File: src/rtl/fsm_step_arbiter_if.sv
`default_nettype none
// ============================================================================
// fsm_step_arbiter_if : requester and step-sequencer signals of fsm_step_arbiter
// Revision 1.0
// ============================================================================
interface fsm_step_arbiter_if #(
  parameter int NREQ = 4,
  parameter int DW   = 4
);
  logic [NREQ-1:0] req;
  logic [DW-1:0]   dwell;
  logic            skip;
  logic [2:0]      fsm_out;
  logic            start;
  logic            step2;
  logic            step3;
  logic [NREQ-1:0] gnt;
  logic            busy;
  logic            done;
  logic            err;

  modport master (
    output req, dwell, skip, fsm_out,
    input  start, step2, step3, gnt, busy, done, err
  );

  modport slave (
    input  req, dwell, skip, fsm_out,
    output start, step2, step3, gnt, busy, done, err
  );
endinterface
`default_nettype wire

File: src/rtl/fsm_step_arbiter.sv
`default_nettype none
// ============================================================================
// fsm_step_arbiter : round-robin owner of one four-phase step sequencer; optional watchdog via FSM_ARB_WDOG_EN
// Revision 1.0
// ============================================================================
module fsm_step_arbiter #(
  parameter int NREQ       = 4,
  parameter int DW         = 4,
  parameter int WDOG_LIMIT = 8
) (
  input  wire                 clk,
  input  wire                 clr,
  fsm_step_arbiter_if.slave   bus
);
  localparam int         PW       = (NREQ > 1) ? $clog2(NREQ) : 1;
  localparam logic [2:0] PH_IDLE  = 3'b001;
  localparam logic [2:0] PH_STEP  = 3'b010;
  localparam logic [2:0] PH_S2    = 3'b100;

  if (NREQ < 2 || NREQ > 8 || DW < 1 || WDOG_LIMIT < 1) begin : g_bad_param
    $error("fsm_step_arbiter: parameter out of range");
  end

  typedef enum logic [2:0] {
    IDLE    = 3'd0,
    LAUNCH  = 3'd1,
    WAIT_S2 = 3'd2,
    DWELL   = 3'd3,
    DONE    = 3'd4
  } state_t;

  state_t          state;
  logic [NREQ-1:0] gnt_q;
  logic [PW-1:0]   gnt_idx;
  logic [PW-1:0]   ptr;
  logic [DW-1:0]   dw_l;
  logic            sk_l;
  logic [DW-1:0]   cnt;
  logic            start_q;
  logic            step2_q;
  logic            step3_q;
  logic            busy_q;
  logic            done_q;
  logic [PW-1:0]   win_idx;
  logic [PW-1:0]   cand;

`ifdef FSM_ARB_WDOG_EN
  localparam int          WW      = $clog2(WDOG_LIMIT + 1);
  localparam logic [WW-1:0] WD_LAST = WW'(WDOG_LIMIT - 1);
  logic [WW-1:0] wd_cnt;
  logic          err_q;
  assign bus.err = err_q;
`else
  assign bus.err = 1'b0;
`endif

  // Descending scan so the candidate nearest to ptr+1 is the last one written.
  always_comb begin
    win_idx = '0;
    cand    = '0;
    for (int k = NREQ; k >= 1; k--) begin
      cand = PW'((int'(ptr) + k) % NREQ);
      if (bus.req[cand]) win_idx = cand;
    end
  end

  always_ff @(posedge clk or negedge clr) begin
    if (!clr) begin
      state   <= IDLE;
      gnt_q   <= '0;
      gnt_idx <= '0;
      ptr     <= PW'(NREQ - 1);
      dw_l    <= '0;
      sk_l    <= 1'b0;
      cnt     <= '0;
      start_q <= 1'b0;
      step2_q <= 1'b0;
      step3_q <= 1'b0;
      busy_q  <= 1'b0;
      done_q  <= 1'b0;
`ifdef FSM_ARB_WDOG_EN
      wd_cnt  <= '0;
      err_q   <= 1'b0;
`endif
    end else begin
`ifdef FSM_ARB_WDOG_EN
      err_q  <= 1'b0;
      wd_cnt <= '0;
`endif
      case (state)
        IDLE: begin
          if ((|bus.req) && bus.fsm_out == PH_IDLE) begin
            state   <= LAUNCH;
            gnt_q   <= NREQ'(1) << win_idx;
            gnt_idx <= win_idx;
            dw_l    <= bus.dwell;
            sk_l    <= bus.skip;
            start_q <= 1'b1;
            busy_q  <= 1'b1;
          end
        end
        LAUNCH: begin
          if (bus.fsm_out == PH_STEP) begin
            state   <= WAIT_S2;
            start_q <= 1'b0;
            step2_q <= ~sk_l;
          end
`ifdef FSM_ARB_WDOG_EN
          else if (wd_cnt == WD_LAST) begin
            state   <= IDLE;
            start_q <= 1'b0;
            busy_q  <= 1'b0;
            gnt_q   <= '0;
            ptr     <= gnt_idx;
            err_q   <= 1'b1;
          end else begin
            wd_cnt  <= wd_cnt + 1'b1;
          end
`endif
        end
        WAIT_S2: begin
          if (bus.fsm_out == PH_S2) begin
            step2_q <= 1'b0;
            if (sk_l) begin
              state  <= DONE;
              done_q <= 1'b1;
            end else begin
              state   <= DWELL;
              cnt     <= dw_l;
              step3_q <= (dw_l == '0);
            end
          end
`ifdef FSM_ARB_WDOG_EN
          else if (wd_cnt == WD_LAST) begin
            state   <= IDLE;
            step2_q <= 1'b0;
            busy_q  <= 1'b0;
            gnt_q   <= '0;
            ptr     <= gnt_idx;
            err_q   <= 1'b1;
          end else begin
            wd_cnt  <= wd_cnt + 1'b1;
          end
`endif
        end
        DWELL: begin
          // step3 is pre-registered so it is high exactly in the cnt==0 cycle.
          if (cnt == '0) begin
            state   <= DONE;
            step3_q <= 1'b0;
            done_q  <= 1'b1;
          end else begin
            cnt     <= cnt - 1'b1;
            step3_q <= (cnt == DW'(1));
          end
        end
        DONE: begin
          state  <= IDLE;
          done_q <= 1'b0;
          busy_q <= 1'b0;
          gnt_q  <= '0;
          ptr    <= gnt_idx;
        end
        default: begin
          state <= IDLE;
        end
      endcase
    end
  end

  assign bus.start = start_q;
  assign bus.step2 = step2_q;
  assign bus.step3 = step3_q;
  assign bus.gnt   = gnt_q;
  assign bus.busy  = busy_q;
  assign bus.done  = done_q;

endmodule
`default_nettype wire

File: src/flat_wrapper.sv
// flat-port wrapper written by rule: the top's interface ports become plain ports
module fsm_step_arbiter_flat 
#(
  parameter int NREQ       = 4,
  parameter int DW         = 4,
  parameter int WDOG_LIMIT = 8
)
  (clk, clr, bus_req, bus_dwell, bus_skip, bus_fsm_out, bus_start, bus_step2, bus_step3, bus_gnt, bus_busy, bus_done, bus_err);
  fsm_step_arbiter_if #(.NREQ(NREQ), .DW(DW)) bus_i ();
  input  wire clk;
  input  wire clr;
  input wire logic [$bits(bus_i.req)-1:0] bus_req;
  input wire logic [$bits(bus_i.dwell)-1:0] bus_dwell;
  input wire logic [$bits(bus_i.skip)-1:0] bus_skip;
  input wire logic [$bits(bus_i.fsm_out)-1:0] bus_fsm_out;
  output wire logic [$bits(bus_i.start)-1:0] bus_start;
  output wire logic [$bits(bus_i.step2)-1:0] bus_step2;
  output wire logic [$bits(bus_i.step3)-1:0] bus_step3;
  output wire logic [$bits(bus_i.gnt)-1:0] bus_gnt;
  output wire logic [$bits(bus_i.busy)-1:0] bus_busy;
  output wire logic [$bits(bus_i.done)-1:0] bus_done;
  output wire logic [$bits(bus_i.err)-1:0] bus_err;
  assign bus_i.req = bus_req;
  assign bus_i.dwell = bus_dwell;
  assign bus_i.skip = bus_skip;
  assign bus_i.fsm_out = bus_fsm_out;
  assign bus_start = bus_i.start;
  assign bus_step2 = bus_i.step2;
  assign bus_step3 = bus_i.step3;
  assign bus_gnt = bus_i.gnt;
  assign bus_busy = bus_i.busy;
  assign bus_done = bus_i.done;
  assign bus_err = bus_i.err;
  fsm_step_arbiter #(.NREQ(NREQ), .DW(DW), .WDOG_LIMIT(WDOG_LIMIT)) u_core (.clk(clk), .clr(clr), .bus(bus_i));
endmodule
File: config.mk
export PLATFORM = ihp-sg13g2
export DESIGN_NAME = fsm_step_arbiter_flat
export DESIGN_NICKNAME = d
export VERILOG_FILES = /design/src/rtl/fsm_step_arbiter_if.sv /design/src/rtl/fsm_step_arbiter.sv /design/src/flat_wrapper.sv
export SDC_FILE = /design/constraint.sdc
export NUM_CORES = 1
export LEC_CHECK = 0
export BUFFER_PORTS_ARGS = -buffer_cell sg13g2_buf_2
export CAP_MARGIN = 0
export CELL_PAD_IN_SITES_DETAIL_PLACEMENT = 0
export CELL_PAD_IN_SITES_GLOBAL_PLACEMENT = 1
export CORE_UTILIZATION = 35
export CTS_BUF_LIST = sg13g2_buf_8
export DETAILED_ROUTE_END_ITERATION = 6
export PLACE_DENSITY = 0.68
export RECOVER_POWER = 100
export REMOVE_ABC_BUFFERS = 1
export SETUP_SLACK_MARGIN = 0.02
export SLEW_MARGIN = 20
export SYNTH_ARGS = -nofsm -noshare
export SYNTH_HDL_FRONTEND = slang
export SYNTH_SLANG_ARGS = --single-unit
File: constraint.sdc
create_clock -name clk -period 2.1 [get_ports clk]
set_input_delay 0.21 -clock clk [delete_from_list [all_inputs] [get_ports clk]]
set_output_delay 0.21 -clock clk [all_outputs]
set_load 0.03 [all_outputs]
==> impl_results.html, run 1 <==
<table>
<tr><th>Metric</th><th>Value</th></tr>
<tr><th colspan="2">Min path</th></tr>
<tr><td>Path category of the worst min-delay check</td><td>in -&gt; reg</td></tr>
<tr><th colspan="2">Setup path</th></tr>
<tr><td>CP Class</td><td>in -&gt; reg</td></tr>
<tr><td>Critical register-to-register path endpoint</td><td>u_core.bus.gnt[0]</td></tr>
<tr><td>Setup crit end</td><td>u_core.bus.gnt[0]</td></tr>
<tr><td>Worst path required time</td><td>around 2100 ps</td></tr>
<tr><td>Delay of the slowest critical-path stage</td><td>about 450 ps</td></tr>
<tr><td>Crit path cell chain</td><td>buf_1 &gt; or4_1 &gt; nand4_1 &gt; nor3_1 &gt; buf_1 &gt; nand2_1 &gt; o21ai_1</td></tr>
<tr><td>CP Depth</td><td>7</td></tr>
<tr><td>Critical path data arrival time</td><td>between 1500 and 2000 ps</td></tr>
<tr><td>Critical Path Fanout Max</td><td>7</td></tr>
<tr><td>Worst reg2reg path startpoint</td><td>u_core.state[1]</td></tr>
<tr><td>Nature of the critical path endpoint</td><td>flip-flop</td></tr>
<tr><td>Register-to-register setup slack</td><td>680 ps</td></tr>
<tr><td>Total buffers and inverters traversed by the critical path</td><td>2</td></tr>
<tr><td>Beginning of the critical path</td><td>bus_req[1]</td></tr>
<tr><td>Startpoint class of the critical path</td><td>primary input</td></tr>
<tr><td>Standard cell with the maximum stage delay on the critical path</td><td>sg13g2_nor3_1</td></tr>
<tr><td>Cell class contributing the biggest share of worst-path delay</td><td>simple AND/OR/NAND/NOR gates</td></tr>
<tr><td>Number of cells on the worst reg-to-reg path</td><td>6</td></tr>
<tr><td>Dominant cell type by count on the critical path</td><td>sg13g2_buf_1</td></tr>
<tr><th colspan="2">Detailed routing</th></tr>
<tr><td>Total via count after detailed routing</td><td>around 1100</td></tr>
<tr><td>Routed Metal2 length</td><td>approximately 2.2 mm</td></tr>
<tr><td>Amount of wire on Metal4 after detailed routing</td><td>between 100 and 150 µm</td></tr>
<tr><td>Routed length on Metal3</td><td>~1.8 mm</td></tr>
<tr><td>First-pass iteration count of the detailed router</td><td>4</td></tr>
<tr><td>Number of DRC markers in iteration 0</td><td>58</td></tr>
<tr><td>Post-route ant nets</td><td>0</td></tr>
<tr><td>Routed vias/inst</td><td>between 6 and 7</td></tr>
<tr><td>Number of remaining DRC errors</td><td>0</td></tr>
<tr><td>DR WL/cell</td><td>roughly 23 µm</td></tr>
<tr><td>Total detailed-routing wirelength</td><td>slightly above 4 mm</td></tr>
<tr><th colspan="2">Flow run</th></tr>
<tr><td>Max Cap Viol</td><td>0</td></tr>
<tr><th colspan="2">Timing</th></tr>
<tr><td>Tcrit/Tclk final</td><td>0.720</td></tr>
<tr><td>RSZ-0062 raised after global routing</td><td>no</td></tr>
<tr><td>Slew at the pin with the worst max-slew slack</td><td>approximately 530 ps</td></tr>
<tr><td>Max Slew Vio Count</td><td>0</td></tr>
<tr><td>Summed negative setup slack over all endpoints</td><td>0 ps</td></tr>
<tr><td>Final Hold Fails</td><td>0</td></tr>
<tr><td>Achievable frequency</td><td>around 660 MHz</td></tr>
<tr><td>Pins over their fanout limit</td><td>0</td></tr>
<tr><td>Final worst path period need</td><td>1510 ps</td></tr>
<tr><td>Setup skew after layout</td><td>1.23 ps</td></tr>
<tr><td>Slew margin rel.</td><td>0.788</td></tr>
<tr><td>Final setup viols</td><td>0</td></tr>
<tr><th colspan="2">Die</th></tr>
<tr><td>Die area</td><td>0.0135 mm²</td></tr>
<tr><td>Die Y-Extent</td><td>between 100 and 150 µm</td></tr>
<tr><td>I/O pin count</td><td>24</td></tr>
<tr><td>Effective utilization at floorplan</td><td>0.361</td></tr>
<tr><td>Count of inserted tapcells</td><td>0</td></tr>
<tr><td>Horizontal die dimension</td><td>~120 µm</td></tr>
<tr><td>Core Area</td><td>0.00640 mm²</td></tr>
<tr><td>Site Rows</td><td>21</td></tr>
<tr><th colspan="2">Placement</th></tr>
<tr><td>Placer's final routability congestion estimate</td><td>around 0.46</td></tr>
<tr><td>Number of buffers added on ports</td><td>22</td></tr>
<tr><td>DP HPWL</td><td>3.27 mm</td></tr>
<tr><th colspan="2">Clock network</th></tr>
<tr><td>Setup Fix Bufs, Post-CTS</td><td>0</td></tr>
<tr><td>Maximum buffer depth of the clock tree</td><td>2</td></tr>
<tr><td>Clock root buffer</td><td>sg13g2_buf_8</td></tr>
<tr><td>Clock latency reported for the late side of the worst-skew pair</td><td>around 140 ps</td></tr>
<tr><td>Number of buffers created by CTS</td><td>5</td></tr>
<tr><td>Resized Gates After CTS</td><td>0</td></tr>
<tr><td>CTS tree</td><td>done</td></tr>
<tr><td>Depth of the CTS H-tree</td><td>2</td></tr>
<tr><td>Number of hold buffers added after CTS</td><td>0</td></tr>
<tr><td>Clock slew at the register clock pins of the worst setup and hold paths</td><td>30 ps</td></tr>
<tr><td>Clock Sinks</td><td>25</td></tr>
<tr><th colspan="2">GRT</th></tr>
<tr><td>Wire length of the first global-routing pass</td><td>a little under 7 mm</td></tr>
<tr><td>Total routing usage reported by global routing</td><td>0.0449</td></tr>
<tr><td>Via count of the first global-routing pass</td><td>approximately 1200</td></tr>
<tr><td>Antenna violations before repair</td><td>0</td></tr>
<tr><td>Total congestion overflow</td><td>0</td></tr>
<tr><td>Maximum number of pins on one net before global-route repair</td><td>9</td></tr>
<tr><th colspan="2">Power and ir drop</th></tr>
<tr><td>Leakage dissipation</td><td>approximately 240 nW</td></tr>
<tr><td>PwrDens</td><td>a little under 700 mW/mm²</td></tr>
<tr><td>Peak supply drop</td><td>roughly 2.9 mV</td></tr>
<tr><th colspan="2">Logic synthesis</th></tr>
<tr><td>Distinct cell type count of the synthesized netlist</td><td>23</td></tr>
<tr><td>Synthesized area per cell</td><td>16.0 µm²</td></tr>
<tr><td>Cell area after synthesis</td><td>0.00231 mm²</td></tr>
<tr><td>Syn Inst Count</td><td>144</td></tr>
<tr><td>Sequential cell area fraction in the yosys report</td><td>0.531</td></tr>
<tr><td>Post-synthesis register bit count</td><td>25</td></tr>
<tr><td>Warning count from the yosys run</td><td>1</td></tr>
<tr><th colspan="2">Run status</th></tr>
<tr><td>Run status</td><td>complete, no violations</td></tr>
<tr><th colspan="2">Final layout</th></tr>
<tr><td>Area growth from synthesis to layout</td><td>14.1%</td></tr>
<tr><td>Most frequent cells in the layout</td><td>sg13g2_dfrbpq_1, sg13g2_o21ai_1, sg13g2_buf_1, sg13g2_nand2_1, sg13g2_inv_1</td></tr>
<tr><td>Fin nets</td><td>190</td></tr>
<tr><td>Core occupancy in the finished layout</td><td>0.411</td></tr>
<tr><td>Leading cell type in the layout, fill and taps excluded</td><td>sg13g2_dfrbpq_1</td></tr>
<tr><td>Antenna cells</td><td>0</td></tr>
<tr><td>Fraction of final layout cells sized beyond drive strength 1</td><td>0.0904</td></tr>
</table>
==> cells in the mapped netlist, drive strengths merged <==
library cell / n / share of area
buf: 5 / 0.017
nand3b: 2 / 0.011
a22oi: 6 / 0.028
dfrbpq: 25 / 0.53
inv: 12 / 0.028
a21o: 2 / 0.011
tielo: 1 / 0.0031
nor2: 13 / 0.041
nand3: 3 / 0.012
and2: 1 / 0.0039
or4: 2 / 0.013
nand4: 2 / 0.0094
nor4: 4 / 0.019
nor3: 4 / 0.019
nor2b: 5 / 0.020
a21oi: 12 / 0.047
mux2: 6 / 0.047
nand2b: 1 / 0.0039
o21ai: 20 / 0.079
nand2: 17 / 0.053
or2: 1 / 0.0039
==> worst register-to-register path, stage delays in order, from the launching register on <==
cell and delay [ps]:
sg13g2_dfrbpq_1 220, sg13g2_nor2_1 80, sg13g2_inv_1 60, sg13g2_nor3_1 440, sg13g2_buf_1 270, sg13g2_nand2_1 120
sg13g2_o21ai_1 100
==> sequential cells by signal (all words and copies together) (netlist names), 2 cells and up <==
| name | cells |
|---|---|
| u_core.cnt | 4 |
| u_core.state | 3 |
| u_core.bus.gnt | 4 |
| u_core.gnt_idx | 2 |
| u_core.ptr | 2 |
| u_core.dw_l | 4 |
==> per-stage QoR <==
step / setup WS (ps) / hold slack, ps / total power [mW] / instance area [µm²] / cells
after floorplan: 890 / 248 / 1.34 / 2270 / 139
after global placement: 750 / 257 / 1.50 / 2530 / 169
after detailed placement: 656 / 259 / 1.50 / 2530 / 169
after CTS: 798 / 233 / 1.81 / 2660 / 177
after global routing: 381 / 242 / 1.89 / 2630 / 177
final: 589 / 234 / 1.77 / 2630 / 177
==> cell type report <==
| type | count | area [µm²] |
|---|---|---|
| fillers | 408 | 3770 |
| flip-flops and latches | 25 | 1220 |
| multi-input cells | 101 | 963 |
| repair buffers | 30 | 238 |
| clock buffers | 5 | 118 |
| inverters | 12 | 65.3 |
| clock inverters | 3 | 16.3 |
| tie cells | 1 | 7.26 |
==> worst min path at each step <==
stage	startpoint	end	cells past startpoint
after floorplan	u_core.gnt_idx[1]	u_core.ptr[1]	1
after global placement	u_core.gnt_idx[1]	u_core.ptr[1]	1
after detailed placement	u_core.gnt_idx[1]	u_core.ptr[1]	1
after CTS	bus_skip	u_core.sk_l	3
after global routing	bus_skip	u_core.sk_l	3
final	bus_skip	u_core.sk_l	3
==> per-layer routing <==
layer   share of wire  global-route usage  vias up
Metal2           0.53               0.118      525
Metal3           0.44              0.0681       22
Metal4          0.031                   0        0
Metal5              0                   0        -
Metal1              -                   -      584
==> power by group <==
| part | switching, mW | internal, mW |
|---|---|---|
| combinational | 0.261 | 0.177 |
| sequential | 0.104 | 0.932 |
| clock | 0.116 | 0.180 |
==> cell families after synthesis <==
logic type / after synthesis / synth area share
flip-flops: 25 / 0.531
multiplexers: 6 / 0.0472
buffers and inverters: 17 / 0.0456
AO/OA/AOI/OAI: 40 / 0.165
AND/OR/NAND/NOR: 55 / 0.208
other: 1 / 0.00314
No activity file was read; power rests on OpenSTA's default activity.
==> inputs of run 2 (changes only) <==
==> constraint.sdc (replaced) <==
create_clock -name clk -period 1.5 [get_ports clk]
set_input_delay 0.15 -clock clk [delete_from_list [all_inputs] [get_ports clk]]
set_output_delay 0.15 -clock clk [all_outputs]
set_load 0.03 [all_outputs]
==> run 2 against run 1 <==
Setup slack lost 260 ps; non-clock buffer count grew 2; clock power grew 40%; largest power group unchanged; highest routed layer unchanged; via count shrank 3.3%; first-iteration DRC count shrank 52%; critical path type unchanged; critical endpoint is now u_core.dw_l[1].
==> impl_results.html, run 2 (synthesis gave the netlist of run 1 again) <==
<table>
<tr><th>Metric</th><th>Value</th></tr>
<tr><th colspan="2">GRT</th></tr>
<tr><td>Via count of the first global-routing pass</td><td>1130 (was 1182)</td></tr>
<tr><td>Antenna violations before repair</td><td>0 (unchanged)</td></tr>
<tr><td>Maximum number of pins on one net before global-route repair</td><td>9 (unchanged)</td></tr>
<tr><td>Wire length of the first global-routing pass</td><td>6.90 mm (was 6.93 mm)</td></tr>
<tr><td>Total congestion overflow</td><td>0 (unchanged)</td></tr>
<tr><td>Total routing usage reported by global routing</td><td>0.0451 (was 0.0449)</td></tr>
<tr><th colspan="2">Clock network</th></tr>
<tr><td>Maximum buffer depth of the clock tree</td><td>2 (unchanged)</td></tr>
<tr><td>Clock root buffer</td><td>sg13g2_buf_8 (unchanged)</td></tr>
<tr><td>Number of hold buffers added after CTS</td><td>0 (unchanged)</td></tr>
<tr><td>Clock slew at the register clock pins of the worst setup and hold paths</td><td>30 ps (about the same)</td></tr>
<tr><td>Depth of the CTS H-tree</td><td>2 (unchanged)</td></tr>
<tr><td>CTS tree</td><td>done (unchanged)</td></tr>
<tr><td>Clock latency reported for the late side of the worst-skew pair</td><td>140 ps (about the same)</td></tr>
<tr><td>Resized Gates After CTS</td><td>0 (unchanged)</td></tr>
<tr><td>Setup Fix Bufs, Post-CTS</td><td>0 (unchanged)</td></tr>
<tr><td>Clock Sinks</td><td>25 (unchanged)</td></tr>
<tr><td>Number of buffers created by CTS</td><td>5 (unchanged)</td></tr>
<tr><th colspan="2">Timing</th></tr>
<tr><td>Max Slew Vio Count</td><td>0 (unchanged)</td></tr>
<tr><td>RSZ-0062 raised after global routing</td><td>no (unchanged)</td></tr>
<tr><td>Achievable frequency</td><td>approximately 850 MHz</td></tr>
<tr><td>Tcrit/Tclk final</td><td>0.781</td></tr>
<tr><td>Pins over their fanout limit</td><td>0 (unchanged)</td></tr>
<tr><td>Final worst path period need</td><td>between 1000 and 1500 ps</td></tr>
<tr><td>Final setup viols</td><td>0 (unchanged)</td></tr>
<tr><td>Setup skew after layout</td><td>1.67 ps (was 1.23 ps)</td></tr>
<tr><td>Summed negative setup slack over all endpoints</td><td>0 ps (unchanged)</td></tr>
<tr><td>Slew at the pin with the worst max-slew slack</td><td>432 ps (was 531 ps)</td></tr>
<tr><td>Slew margin rel.</td><td>0.828 (was 0.788)</td></tr>
<tr><td>Final Hold Fails</td><td>0 (unchanged)</td></tr>
<tr><th colspan="2">Setup path</th></tr>
<tr><td>Standard cell with the maximum stage delay on the critical path</td><td>sg13g2_mux2_1 (was sg13g2_nor3_1)</td></tr>
<tr><td>Worst path required time</td><td>1520 ps (was 2110 ps)</td></tr>
<tr><td>Startpoint class of the critical path</td><td>primary input (unchanged)</td></tr>
<tr><td>Crit path cell chain</td><td>buf_2 &gt; or4_1 &gt; nand4_1 &gt; nor3_2 &gt; buf_1 &gt; buf_1 &gt; mux2_1 (was buf_1 &gt; or4_1 &gt; nand4_1 &gt; nor3_1 &gt; buf_1 &gt; nand2_1 &gt; o21ai_1)</td></tr>
<tr><td>Dominant cell type by count on the critical path</td><td>sg13g2_buf_1 (unchanged)</td></tr>
<tr><td>Delay of the slowest critical-path stage</td><td>210 ps (was 450 ps)</td></tr>
<tr><td>Number of cells on the worst reg-to-reg path</td><td>6 (unchanged)</td></tr>
<tr><td>CP Class</td><td>in -&gt; reg (unchanged)</td></tr>
<tr><td>Nature of the critical path endpoint</td><td>flip-flop (unchanged)</td></tr>
<tr><td>Critical path data arrival time</td><td>1190 ps (was 1520 ps)</td></tr>
<tr><td>Critical Path Fanout Max</td><td>8 (was 7)</td></tr>
<tr><th colspan="2">Placement</th></tr>
<tr><td>Number of buffers added on ports</td><td>22 (unchanged)</td></tr>
<tr><td>Cell area reported after detailed placement</td><td>0.00256 mm² (was 0.00253 mm²)</td></tr>
<tr><td>Placer's final routability congestion estimate</td><td>0.465 (was 0.458)</td></tr>
<tr><td>DP HPWL</td><td>3.35 mm (was 3.27 mm)</td></tr>
<tr><th colspan="2">Detailed routing</th></tr>
<tr><td>Number of DRC markers in iteration 0</td><td>28 (was 58)</td></tr>
<tr><td>Total detailed-routing wirelength</td><td>4.15 mm (was 4.11 mm)</td></tr>
<tr><td>First-pass iteration count of the detailed router</td><td>4 (unchanged)</td></tr>
<tr><td>Routed vias/inst</td><td>6.11 (was 6.39)</td></tr>
<tr><td>DR WL/cell</td><td>23.2 µm (about the same)</td></tr>
<tr><td>Post-route ant nets</td><td>0 (unchanged)</td></tr>
<tr><td>Number of remaining DRC errors</td><td>0 (unchanged)</td></tr>
<tr><td>Total via count after detailed routing</td><td>1094 (was 1131)</td></tr>
<tr><th colspan="2">Die</th></tr>
<tr><td>Die Y-Extent</td><td>116 µm (unchanged)</td></tr>
<tr><td>Horizontal die dimension</td><td>116 µm (unchanged)</td></tr>
<tr><td>Effective utilization at floorplan</td><td>0.361 (unchanged)</td></tr>
<tr><td>Count of inserted tapcells</td><td>0 (unchanged)</td></tr>
<tr><td>Die area</td><td>0.0135 mm² (unchanged)</td></tr>
<tr><td>I/O pin count</td><td>24 (unchanged)</td></tr>
<tr><td>Site Rows</td><td>21 (unchanged)</td></tr>
<tr><td>Core Area</td><td>0.00640 mm² (unchanged)</td></tr>
<tr><th colspan="2">Final layout</th></tr>
<tr><td>Most frequent cells in the layout</td><td>sg13g2_dfrbpq_1, sg13g2_o21ai_1, sg13g2_buf_1, sg13g2_nand2_1, sg13g2_inv_1 (unchanged)</td></tr>
<tr><td>Antenna cells</td><td>0 (unchanged)</td></tr>
<tr><td>Area growth from synthesis to layout</td><td>15.1% (was 14.1%)</td></tr>
<tr><td>Area used by sequential logic in the layout</td><td>0.00122 mm² (unchanged)</td></tr>
<tr><td>Fin nets</td><td>192 (was 190)</td></tr>
<tr><td>Leading cell type in the layout, fill and taps excluded</td><td>sg13g2_dfrbpq_1 (unchanged)</td></tr>
<tr><td>Fraction of final layout cells sized beyond drive strength 1</td><td>0.101 (was 0.0904)</td></tr>
<tr><td>Fill cells</td><td>424 (was 408)</td></tr>
<tr><td>Non-Filler Cell Area, Final</td><td>0.00266 mm² (was 0.00263 mm²)</td></tr>
<tr><td>Area used by multi-input combinational logic</td><td>971 µm² (was 963 µm²)</td></tr>
<tr><th colspan="2">Run status</th></tr>
<tr><td>Run status</td><td>complete, no violations (unchanged)</td></tr>
<tr><th colspan="2">Power and ir drop</th></tr>
<tr><td>Proportion of power drawn by combinational gates</td><td>0.250 (was 0.248)</td></tr>
<tr><td>Peak supply drop</td><td>3.59 mV (was 2.85 mV)</td></tr>
<tr><td>Internal power of the cells</td><td>1.81 mW (was 1.29 mW)</td></tr>
<tr><td>PwrDens</td><td>940 mW/mm² (was 673 mW/mm²)</td></tr>
<tr><td>Portion of total power attributed to sequential cells</td><td>0.584 (was 0.585)</td></tr>
<tr><td>Switching component of the power</td><td>0.690 mW (was 0.481 mW)</td></tr>
<tr><td>Leakage dissipation</td><td>241 nW (was 245 nW)</td></tr>
<tr><td>Sw Share</td><td>0.276 (was 0.272)</td></tr>
<tr><td>Share of power burned in the clock network</td><td>0.166 (was 0.167)</td></tr>
<tr><th colspan="2">Min path</th></tr>
<tr><td>Hold Crit Depth</td><td>3 (unchanged)</td></tr>
<tr><td>Path category of the worst min-delay check</td><td>in -&gt; reg (unchanged)</td></tr>
<tr><th colspan="2">Flow run</th></tr>
<tr><td>Max Cap Viol</td><td>0 (unchanged)</td></tr>
</table>
[run 2: cell count changes in the layout (fill, tap and decap cells not counted)]
cell	previous run	this run
sg13g2_buf_1	19	20
sg13g2_nor3_2	0	1
sg13g2_nor3_1	4	3
sg13g2_buf_2	11	12
[run 2: power by group through the flow]
stage          Sequential [mW]  Combinational [mW]  Clock (mW)
4_1_cts                   1.46               0.658       0.427
3_5_place_dp              1.47               0.653           0
3_3_place_gp              1.46               0.643           0
2_1_floorplan             1.52               0.353           0
5_1_grt                   1.49               0.700       0.452
6_report                  1.46               0.623       0.415
[run 2: per-stage QoR]
| step | setup slack, ps | power [mW] | hold slack [ps] | std cells | utilization |
|---|---|---|---|---|---|
| floorplan | 350 | 1.88 | 246 | 139 | - |
| global placement | 324 | 2.10 | 260 | 171 | 0.400 |
| detailed placement | 282 | 2.12 | 264 | 171 | 0.400 |
| CTS | 370 | 2.55 | 173 | 179 | 0.421 |
| global route | 193 | 2.64 | 179 | 179 | 0.415 |
| finish | 329 | 2.50 | 174 | 179 | 0.415 |
[run 2: final cells by class]
class | instances | share of cell area
Tie cell | 1 | 0.00273
Clock inverter | 3 | 0.00615
Multi-Input combinational cell | 101 | 0.365
Inverter | 12 | 0.0246
Sequential cell | 25 | 0.461
Clock buffer | 5 | 0.0444
Timing Repair Buffer | 32 | 0.0956
[run 2: final timing paths]
path | startpoint | end | slack, ps
max in group asynchronous | clr | u_core.dw_l[0] | 720
min in group asynchronous | clr | u_core.dw_l[2] | 360
hold reg to reg | u_core.gnt_idx[1] | u_core.ptr[1] | 270
setup reg to reg | u_core.state[1] | u_core.dw_l[1] | 350
setup / recovery | bus_req[3] | u_core.dw_l[1] | 330
hold / removal | bus_skip | u_core.sk_l | 170
[run 2: critical path, delay by kind of cell]
family / cells / cell delay (ps)
multiplexers: 1 / 210
AND/OR/NAND/NOR: 3 / 460
buffers and inverters: 3 / 380
[run 2: routing by layer]
metal	wire length (µm)	GRT usage	vias to the layer above	share of wire
Metal1	-	-	588	-
Metal2	2350	0.117	495	0.56
Metal3	1760	0.0700	11	0.42
Metal4	50	0	0	0.012
Metal5	0	0	-	0
==> inputs of run 3 (changes only) <==
==> constraint.sdc (replaced) <==
create_clock -name clk -period 1.16 [get_ports clk]
set_input_delay 0.116 -clock clk [delete_from_list [all_inputs] [get_ports clk]]
set_output_delay 0.116 -clock clk [all_outputs]
set_load 0.03 [all_outputs]
==> run 3 against run 2 <==
Register-to-register slack worse by 260 ps; critical path depth down 1; clock power up 31%; cell count up 5.6%; wire length up 4.2%; non-clock buffer count up 10; via count up 4.8%; final area up 3.7%; core utilization up 1.5 points; die area unchanged; highest routed layer unchanged.
==> impl_results.html, run 3 (synthesis gave the netlist of run 1 again) <==
<table>
<tr><th>Metric</th><th>Value</th></tr>
<tr><th colspan="2">Final layout</th></tr>
<tr><td>Fin nets</td><td>202 (was 192)</td></tr>
<tr><td>Number of non-filler instances in the completed layout</td><td>189 (was 179)</td></tr>
<tr><td>Most frequent cells in the layout</td><td>sg13g2_buf_1, sg13g2_dfrbpq_1, sg13g2_o21ai_1, sg13g2_nand2_1, sg13g2_inv_1 (was sg13g2_dfrbpq_1, sg13g2_o21ai_1, sg13g2_buf_1, sg13g2_nand2_1, sg13g2_inv_1)</td></tr>
<tr><td>Antenna cells</td><td>0 (unchanged)</td></tr>
<tr><td>Leading cell type in the layout, fill and taps excluded</td><td>sg13g2_buf_1 (was sg13g2_dfrbpq_1)</td></tr>
<tr><td>Fraction of final layout cells sized beyond drive strength 1</td><td>0.116 (was 0.101)</td></tr>
<tr><td>Area growth from synthesis to layout</td><td>19.3% (was 15.1%)</td></tr>
<tr><td>Non-Filler Cell Area, Final</td><td>0.00275 mm² (was 0.00266 mm²)</td></tr>
<tr><th colspan="2">Setup path</th></tr>
<tr><td>Total buffers and inverters traversed by the critical path</td><td>1 (was 3)</td></tr>
<tr><td>Startpoint class of the critical path</td><td>flip-flop (was primary input)</td></tr>
<tr><td>CP Depth</td><td>6 (was 7)</td></tr>
<tr><td>Cell class contributing the biggest share of worst-path delay</td><td>compound AO/OA/AOI/OAI gates (was simple AND/OR/NAND/NOR gates)</td></tr>
<tr><td>Dominant cell type by count on the critical path</td><td>sg13g2_o21ai_1 (was sg13g2_buf_1)</td></tr>
<tr><td>Setup crit end</td><td>u_core.cnt[1] (was u_core.dw_l[1])</td></tr>
<tr><td>Critical Path Fanout Max</td><td>8 (unchanged)</td></tr>
<tr><td>Delay of the slowest critical-path stage</td><td>210 ps (about the same)</td></tr>
<tr><td>Worst path required time</td><td>1180 ps (was 1520 ps)</td></tr>
<tr><td>Worst reg2reg path startpoint</td><td>u_core.state[1] (unchanged)</td></tr>
<tr><td>Number of cells on the worst reg-to-reg path</td><td>6 (unchanged)</td></tr>
<tr><td>CP Class</td><td>reg -&gt; reg (was in -&gt; reg)</td></tr>
<tr><td>Standard cell with the maximum stage delay on the critical path</td><td>sg13g2_dfrbpq_1 (was sg13g2_mux2_1)</td></tr>
<tr><td>Critical path data arrival time</td><td>1090 ps (was 1190 ps)</td></tr>
<tr><td>Register-to-register setup slack</td><td>90 ps (was 350 ps)</td></tr>
<tr><td>Nature of the critical path endpoint</td><td>flip-flop (unchanged)</td></tr>
<tr><td>Beginning of the critical path</td><td>u_core.state[1] (was bus_req[3])</td></tr>
<tr><td>Critical register-to-register path endpoint</td><td>u_core.cnt[1] (was u_core.dw_l[1])</td></tr>
<tr><td>Crit path cell chain</td><td>nor2b_2 &gt; and2_1 &gt; a22oi_1 &gt; buf_1 &gt; o21ai_1 &gt; o21ai_1 (was buf_2 &gt; or4_1 &gt; nand4_1 &gt; nor3_2 &gt; buf_1 &gt; buf_1 &gt; mux2_1)</td></tr>
<tr><th colspan="2">Detailed routing</th></tr>
<tr><td>Routed vias/inst</td><td>6.06 (was 6.11)</td></tr>
<tr><td>Post-route ant nets</td><td>0 (unchanged)</td></tr>
<tr><td>First-pass iteration count of the detailed router</td><td>4 (unchanged)</td></tr>
<tr><td>Number of DRC markers in iteration 0</td><td>80 (was 28)</td></tr>
<tr><td>Total detailed-routing wirelength</td><td>4.33 mm (was 4.15 mm)</td></tr>
<tr><td>Number of remaining DRC errors</td><td>0 (unchanged)</td></tr>
<tr><td>Total via count after detailed routing</td><td>1146 (was 1094)</td></tr>
<tr><td>DR WL/cell</td><td>22.9 µm (was 23.2 µm)</td></tr>
<tr><th colspan="2">Clock network</th></tr>
<tr><td>Clock slew at the register clock pins of the worst setup and hold paths</td><td>30 ps (about the same)</td></tr>
<tr><td>Clock Sinks</td><td>25 (unchanged)</td></tr>
<tr><td>Number of buffers created by CTS</td><td>5 (unchanged)</td></tr>
<tr><td>Clock root buffer</td><td>sg13g2_buf_8 (unchanged)</td></tr>
<tr><td>CTS tree</td><td>done (unchanged)</td></tr>
<tr><td>Maximum buffer depth of the clock tree</td><td>2 (unchanged)</td></tr>
<tr><td>Depth of the CTS H-tree</td><td>2 (unchanged)</td></tr>
<tr><td>Number of hold buffers added after CTS</td><td>0 (unchanged)</td></tr>
<tr><td>Clock latency reported for the late side of the worst-skew pair</td><td>140 ps (about the same)</td></tr>
<tr><th colspan="2">Placement</th></tr>
<tr><td>Worst Setup Slack post-DPL</td><td>42.8 ps (was 282 ps)</td></tr>
<tr><td>Placer's final routability congestion estimate</td><td>0.465 (unchanged)</td></tr>
<tr><td>DP HPWL</td><td>3.38 mm (was 3.35 mm)</td></tr>
<tr><td>DP Cell Count</td><td>176 (was 171)</td></tr>
<tr><td>Number of buffers added on ports</td><td>22 (unchanged)</td></tr>
<tr><td>Cell area reported after detailed placement</td><td>0.00260 mm² (was 0.00256 mm²)</td></tr>
<tr><th colspan="2">Power and ir drop</th></tr>
<tr><td>Power after layout</td><td>3.29 mW (was 2.50 mW)</td></tr>
<tr><td>Leakage dissipation</td><td>239 nW (was 241 nW)</td></tr>
<tr><td>Peak supply drop</td><td>8.08 mV (was 3.59 mV)</td></tr>
<tr><td>PwrDens</td><td>1190 mW/mm² (was 940 mW/mm²)</td></tr>
<tr><th colspan="2">Timing</th></tr>
<tr><td>Final worst setup slack</td><td>89.6 ps (was 329 ps)</td></tr>
<tr><td>RSZ-0062 raised after global routing</td><td>no (unchanged)</td></tr>
<tr><td>Slew at the pin with the worst max-slew slack</td><td>227 ps (was 432 ps)</td></tr>
<tr><td>Final worst path period need</td><td>around 1100 ps</td></tr>
<tr><td>Max Slew Vio Count</td><td>0 (unchanged)</td></tr>
<tr><td>Achievable frequency</td><td>934 MHz</td></tr>
<tr><td>Summed negative setup slack over all endpoints</td><td>0 ps (unchanged)</td></tr>
<tr><td>Pins over their fanout limit</td><td>0 (unchanged)</td></tr>
<tr><td>Slew margin rel.</td><td>0.910 (was 0.828)</td></tr>
<tr><td>Final setup viols</td><td>0 (unchanged)</td></tr>
<tr><td>Tcrit/Tclk final</td><td>0.923</td></tr>
<tr><td>Setup skew after layout</td><td>1.02 ps (was 1.67 ps)</td></tr>
<tr><td>Final Hold Fails</td><td>0 (unchanged)</td></tr>
<tr><th colspan="2">Die</th></tr>
<tr><td>Core Area</td><td>0.00640 mm² (unchanged)</td></tr>
<tr><td>Site Rows</td><td>21 (unchanged)</td></tr>
<tr><td>Die Y-Extent</td><td>116 µm (unchanged)</td></tr>
<tr><td>Count of inserted tapcells</td><td>0 (unchanged)</td></tr>
<tr><td>Horizontal die dimension</td><td>116 µm (unchanged)</td></tr>
<tr><td>Die area</td><td>0.0135 mm² (unchanged)</td></tr>
<tr><td>Effective utilization at floorplan</td><td>0.361 (unchanged)</td></tr>
<tr><td>I/O pin count</td><td>24 (unchanged)</td></tr>
<tr><th colspan="2">GRT</th></tr>
<tr><td>Global routing's busiest layer</td><td>Metal2 (unchanged)</td></tr>
<tr><td>Total congestion overflow</td><td>0 (unchanged)</td></tr>
<tr><td>Total routing usage reported by global routing</td><td>0.0465 (was 0.0451)</td></tr>
<tr><td>Via count of the first global-routing pass</td><td>1156 (was 1130)</td></tr>
<tr><td>Metal3 track demand over resource</td><td>0.0697 (was 0.0700)</td></tr>
<tr><td>Global-route track usage on Metal2</td><td>0.123 (was 0.117)</td></tr>
<tr><td>GR Util Metal4</td><td>0 (unchanged)</td></tr>
<tr><td>Antenna violations before repair</td><td>0 (unchanged)</td></tr>
<tr><td>Wire length of the first global-routing pass</td><td>7.02 mm (was 6.90 mm)</td></tr>
<tr><td>Maximum number of pins on one net before global-route repair</td><td>9 (unchanged)</td></tr>
<tr><th colspan="2">Min path</th></tr>
<tr><td>Path category of the worst min-delay check</td><td>in -&gt; reg (unchanged)</td></tr>
<tr><th colspan="2">Run status</th></tr>
<tr><td>Run status</td><td>complete, no violations (unchanged)</td></tr>
<tr><th colspan="2">Flow run</th></tr>
<tr><td>Max Cap Viol</td><td>0 (unchanged)</td></tr>
</table>
-- run 3: cell types whose count changed in the layout (fill, tap and decap cells not counted), sizes merged --
cell | previous run | this run
buf | 37 | 47
-- run 3: what timing repair did --
| action | in CTS | in global routing |
|---|---|---|
| setup buffers | 0 | 5 |
| endpoints found under the setup margin | 0 | 10 |
| gates resized for setup | 0 | 2 |
-- run 3: stage by stage --
step	hold slack, ps	utilization
5_1_grt	154	0.430
4_1_cts	141	0.427
3_5_place_dp	272	0.406
6_report	143	0.430
3_3_place_gp	266	0.406
2_1_floorplan	212	-
-- run 3: worst register-to-register path: stages, from the launching register on --
cell and delay (ps):
sg13g2_dfrbpq_1 210, sg13g2_nor2b_2 160, sg13g2_and2_1 110, sg13g2_a22oi_1 90, sg13g2_buf_1 180, sg13g2_o21ai_1 150, sg13g2_o21ai_1 60
-- run 3: report_power, final --
group / switching (mW) / total (mW) / internal, mW
clock network: 0.218 / 0.544 / 0.326
registers: 0.184 / 1.87 / 1.69
logic: 0.513 / 0.876 / 0.363
-- run 3: worst min-delay path by stage --
stage | from | end | depth (start not counted)
final | bus_skip | u_core.sk_l | 3
after CTS | bus_skip | u_core.sk_l | 3
after detailed placement | u_core.gnt_idx[1] | u_core.ptr[1] | 1
after global placement | u_core.gnt_idx[1] | u_core.ptr[1] | 1
after floorplan | clr | u_core.bus.busy | 0
after global routing | bus_skip | u_core.sk_l | 3
-- run 3: layout make-up --
class                      instances  area [µm²]
clock buffer                       5         118
clock inverter                     3        16.3
fill                             413        3650
inverter                          12        65.3
multi-input combinational        101         978
sequential                        25        1220
tie                                1        7.26
timing repair buffer              42         345
-- run 3: metal layers --
metal   share of wire  vias up  routed length [µm]
Metal1              -      610                   -
Metal2           0.57      526                2450
Metal3           0.42       10                1820
Metal4          0.013        0                  56
Metal5              0        -                   0
